<file path="config.mk">
export PLATFORM = asap7
export DESIGN_NAME = piso_serializer
export DESIGN_NICKNAME = d
export VERILOG_FILES = /design/src/rtl/piso_serializer.sv
export SDC_FILE = /design/constraint.sdc
export NUM_CORES = 1
export LEC_CHECK = 0
export ABC_CLOCK_PERIOD_IN_PS = 730
export BUFFER_PORTS_ARGS = -buffer_cell BUFx2_ASAP7_75t_R
export CAP_MARGIN = 0
export CORE_UTILIZATION = 33
export CORNER = TC
export DETAILED_ROUTE_END_ITERATION = 16
export GPL_TIMING_DRIVEN = 0
export SYNTH_ARGS = -nofsm -noshare
export SYNTH_HDL_FRONTEND = slang
export SYNTH_SLANG_ARGS = --single-unit
</file>
<file path="constraint.sdc">
# times in ps, capacitances in fF
create_clock -name clk -period 730 [get_ports clk]
set_input_delay 146 -clock clk [delete_from_list [all_inputs] [get_ports clk]]
set_output_delay 146 -clock clk [all_outputs]
set_load 2 [all_outputs]
</file>
<file path="src/rtl/piso_serializer.sv">
// Parallel-in, serial-out transmitter: start bit, LSB-first data, optional even parity, stop bit.
// One word is taken per frame over a valid/ready handshake; every line-side output is registered.
module piso_serializer #(
  parameter int DATA_WIDTH   = 8,
  parameter int CLKS_PER_BIT = 4,
  parameter int PARITY_EN    = 1
) (
  input  logic                  clk,
  input  logic                  reset,
  input  logic [DATA_WIDTH-1:0] tx_data,
  input  logic                  tx_valid,
  output logic                  tx_ready,
  output logic                  tx_serial,
  output logic                  tx_busy,
  output logic                  tx_done
);

  localparam int CW = (CLKS_PER_BIT > 1) ? $clog2(CLKS_PER_BIT) : 1;
  localparam int BW = (DATA_WIDTH > 1) ? $clog2(DATA_WIDTH) : 1;
  localparam logic [CW-1:0] CNT_LAST = CW'(CLKS_PER_BIT - 1);
  localparam logic [BW-1:0] BIT_LAST = BW'(DATA_WIDTH - 1);

  typedef enum logic [2:0] {IDLE, START, DATA, PARITY, STOP} state_t;

  state_t                r_state;
  logic [CW-1:0]         r_cyc;
  logic [BW-1:0]         r_bit;
  logic [DATA_WIDTH-1:0] r_shift;
  logic                  r_par;
  logic                  r_serial;
  logic                  r_busy;
  logic                  r_done;

  logic                  w_accept;
  logic                  w_bit_end;
  logic [DATA_WIDTH-1:0] w_shift_nxt;

  assign tx_ready    = (r_state == IDLE) && !reset;
  assign w_accept    = tx_ready && tx_valid;
  assign w_bit_end   = (r_cyc == CNT_LAST);
  assign w_shift_nxt = r_shift >> 1;

  assign tx_serial = r_serial;
  assign tx_busy   = r_busy;
  assign tx_done   = r_done;

  // r_serial is loaded with the level of the bit that starts at this edge,
  // so the line changes in the same cycle the state does.
  always_ff @(posedge clk) begin
    if (reset) begin
      r_state  <= IDLE;
      r_cyc    <= '0;
      r_bit    <= '0;
      r_shift  <= '0;
      r_par    <= 1'b0;
      r_serial <= 1'b1;
      r_busy   <= 1'b0;
      r_done   <= 1'b0;
    end else begin
      r_done <= 1'b0;
      unique case (r_state)
        IDLE: begin
          if (w_accept) begin
            r_state  <= START;
            r_cyc    <= '0;
            r_bit    <= '0;
            r_shift  <= tx_data;
            r_par    <= ^tx_data;
            r_serial <= 1'b0;
            r_busy   <= 1'b1;
          end
        end
        START: begin
          if (w_bit_end) begin
            r_state  <= DATA;
            r_cyc    <= '0;
            r_serial <= r_shift[0];
          end else begin
            r_cyc <= r_cyc + 1'b1;
          end
        end
        DATA: begin
          if (w_bit_end) begin
            r_cyc <= '0;
            if (r_bit == BIT_LAST) begin
              r_bit <= '0;
              if (PARITY_EN != 0) begin
                r_state  <= PARITY;
                r_serial <= r_par;
              end else begin
                r_state  <= STOP;
                r_serial <= 1'b1;
              end
            end else begin
              r_bit    <= r_bit + 1'b1;
              r_shift  <= w_shift_nxt;
              r_serial <= w_shift_nxt[0];
            end
          end else begin
            r_cyc <= r_cyc + 1'b1;
          end
        end
        PARITY: begin
          if (w_bit_end) begin
            r_state  <= STOP;
            r_cyc    <= '0;
            r_serial <= 1'b1;
          end else begin
            r_cyc <= r_cyc + 1'b1;
          end
        end
        STOP: begin
          if (w_bit_end) begin
            r_state  <= IDLE;
            r_cyc    <= '0;
            r_serial <= 1'b1;
            r_busy   <= 1'b0;
            r_done   <= 1'b1;
          end else begin
            r_cyc <= r_cyc + 1'b1;
          end
        end
        default: begin
          r_state  <= IDLE;
          r_serial <= 1'b1;
          r_busy   <= 1'b0;
        end
      endcase
    end
  end

endmodule

</file>
==> flow_summary.toml <==
[run_status]
status = "completed"

[cts]
cts_tree = "built"
cts.path.max_buffers = 2
clkSinkCount = 20
path_clk_slew_ps = 35
cts-root-buf = "BUFx2"
cts_resized = 0
postCtsHoldBufs = 0
h-tree-depth = 1
clk_latency_ps = 47
cts_buffers = 3
post-cts-setup-buffers = 0

[setup_path]
cp-start-kind = "input port"
endpoint_kind = "output pin"
crit_type = "in2out"
crit_arrival_ps = 311
path_max_fanout = 10
crit_required_ps = 584

[power]
max-vdd-ir-drop_mv = 0.7329
power_density_mw_per_mm2 = 3651
power.leakage_nw = 17.59

[route]
drtPass1Iterations = 3
vias = 1210
postRouteAntennaNets = 0
viasPerCell = 5.735
m4_wirelength_um = 26
route.m3.wl_um = 139
drtIter0Drc = 19
wirelength_um = 304
drc = 0
post_drt_wl_per_cell_um = 1.441
wirelength_m2_um = 134

[sta]
period_needed_ps = 456.9
slew_viol_final = 0
period_share_pct = 62.58
worstMarginPinSlew_ps = 64.41
rsz0062_at_grt = "false"
clock_skew_ps = 3.785
max_freq_ghz = 2.189
relSlewSlack_pct = 79.87
tns_ps = 0
setup_violations = 0
finalHoldViolations = 0

[global_route]
grt_overflow = 0
grt_max_degree = 12
grt_pass1_wl_um = 530
grt_pass1_vias = 1220
grt_usage_pct = 4.645

[synth]
ys_ff_latch = 20
ys_warn_count = 1
syn-num-nets = 153
synthFlopType = "DFFHQNx1"
synth.distinct_cells = 27
synthArstFlopShare_pct = 0
ys_seq_area_share_pct = 32.87
post_synth.cell_area_avg_um2 = 0.1250
syn_inst = 142
syn_area_um2 = 17.74

[placed_design]
hpwl_um = 231.5
dpl.cell_count = 207
io_buffers = 13
gp_congestion = 0.5062

[job]
cap_violations = 0

[die]
initial_core_util_pct = 34.67
core-area_um2 = 51.18
die_h_um = 9.332
fp-row-count = 26
die-area_um2 = 87.09
die_w_um = 9.332
ios = 15

[final_layout]
areaGrowthSynthToFinish_pct = 15.78
n_fill_cell = 266
layout_common_cells = "BUFx2 (20), DFFHQNx1 (20), INVx1 (14), NAND2x1 (14), AO21x1 (14)"
final_cells = 211
layout-drive-gt1-share_pct = 37.11
nets = 171
diodes = 0

[worst_hold_path]
hold_class = "reg2reg"
-- per-layer routing --
layer  part of all wire (%)  global-route usage, %
M2                       44                  10.33
M3                       46                  9.157
M4                      8.6                  2.250
M5                      1.3                 0.7832
M6                        0                      0
M7                        0                      0
-- final timing paths --
path	from	end	slack [ps]	cells past startpoint
setup / recovery	reset	tx_ready	273	5
hold / removal	tx_serial$_SDFFE_PP1P_	tx_serial$_SDFFE_PP1P_	71	2
hold reg to reg	tx_serial$_SDFFE_PP1P_	tx_serial$_SDFFE_PP1P_	71	2
setup reg to reg	r_state[2]$_SDFFE_PP0P_	r_shift[4]$_SDFFE_PP0P_	448	8
-- synthesized netlist by cell type, types with 3 or more instances --
| master | instances | share of area, % |
|---|---|---|
| AND2x2 | 4 | 2.0 |
| AND3x1 | 6 | 3.0 |
| AO21x1 | 14 | 6.9 |
| AOI21x1 | 3 | 2.0 |
| BUFx2 | 4 | 1.6 |
| BUFx6f | 3 | 2.5 |
| DFFHQNx1 | 20 | 33 |
| INVx1 | 14 | 3.5 |
| NAND2x1 | 14 | 6.9 |
| NOR2x1 | 10 | 4.9 |
| OA211x2 | 10 | 6.6 |
| OA21x2 | 6 | 3.5 |
| OR2x2 | 3 | 1.5 |
| OR3x1 | 6 | 3.0 |
| OR4x1 | 4 | 2.3 |
| XNOR2x2 | 6 | 5.4 |
-- sequential cells by signal, indices dropped and copies added (netlist names) --
name / flops
r_bit: 3
tx_serial: 1
r_shift: 8
tx_done: 1
r_state: 3
r_par: 1
r_cyc: 2
tx_busy: 1
-- cell type report --
| cell class | instances | area (um^2) | area share (%) |
|---|---|---|---|
| inverters | 14 | 0.6124 | 2.981 |
| plain buffers | 10 | 1.166 | 5.678 |
| multi-input cells | 98 | 10.13 | 49.33 |
| well taps | 52 | 1.516 | 7.381 |
| flip-flops and latches | 20 | 5.832 | 28.39 |
| repair buffers | 13 | 0.9477 | 4.613 |
| clock buffers | 4 | 0.3353 | 1.632 |
-- through the flow --
stage	area (um^2)	setup WS, ps	hold WS [ps]	total power, mW	utilization, %
after global routing	20.54	262.3	73.04	0.07741	40.14
after CTS	20.54	270.8	71.00	0.07557	40.14
final	20.54	273.1	71.10	0.07500	40.14
after global placement	20.21	271.8	72.83	0.05940	39.49
after detailed placement	20.21	271.3	72.00	0.05960	39.49
after floorplan	17.74	315.5	70.65	0.05600	-
-- report_power, final --
group | switching, mW | total [mW] | leakage [nW] | internal, mW
Combinational | 0.00930 | 0.0205 | 12.8 | 0.0112
Clock | 0.0103 | 0.0170 | 0.341 | 0.00675
Sequential | 0.00170 | 0.0374 | 4.45 | 0.0357
-- kinds of logic (layout without fill, tap and decap cells) --
logic type	count (synthesis)	count (layout)	share of synthesized area, %
and+or+nand+nor	52	52	27.12
AOI/OAI and AO/OA	38	38	22.76
buffers and inverters	24	41	10.02
DFF	20	20	32.87
xor gates and xnor gates	8	8	7.231
-- worst max-delay path, cell delays in order --
cell,delay (ps)
BUFx2,31
INVx1,39
BUFx2,43
AND2x2,27
BUFx2,21
(Power assumes the default switching activity.)
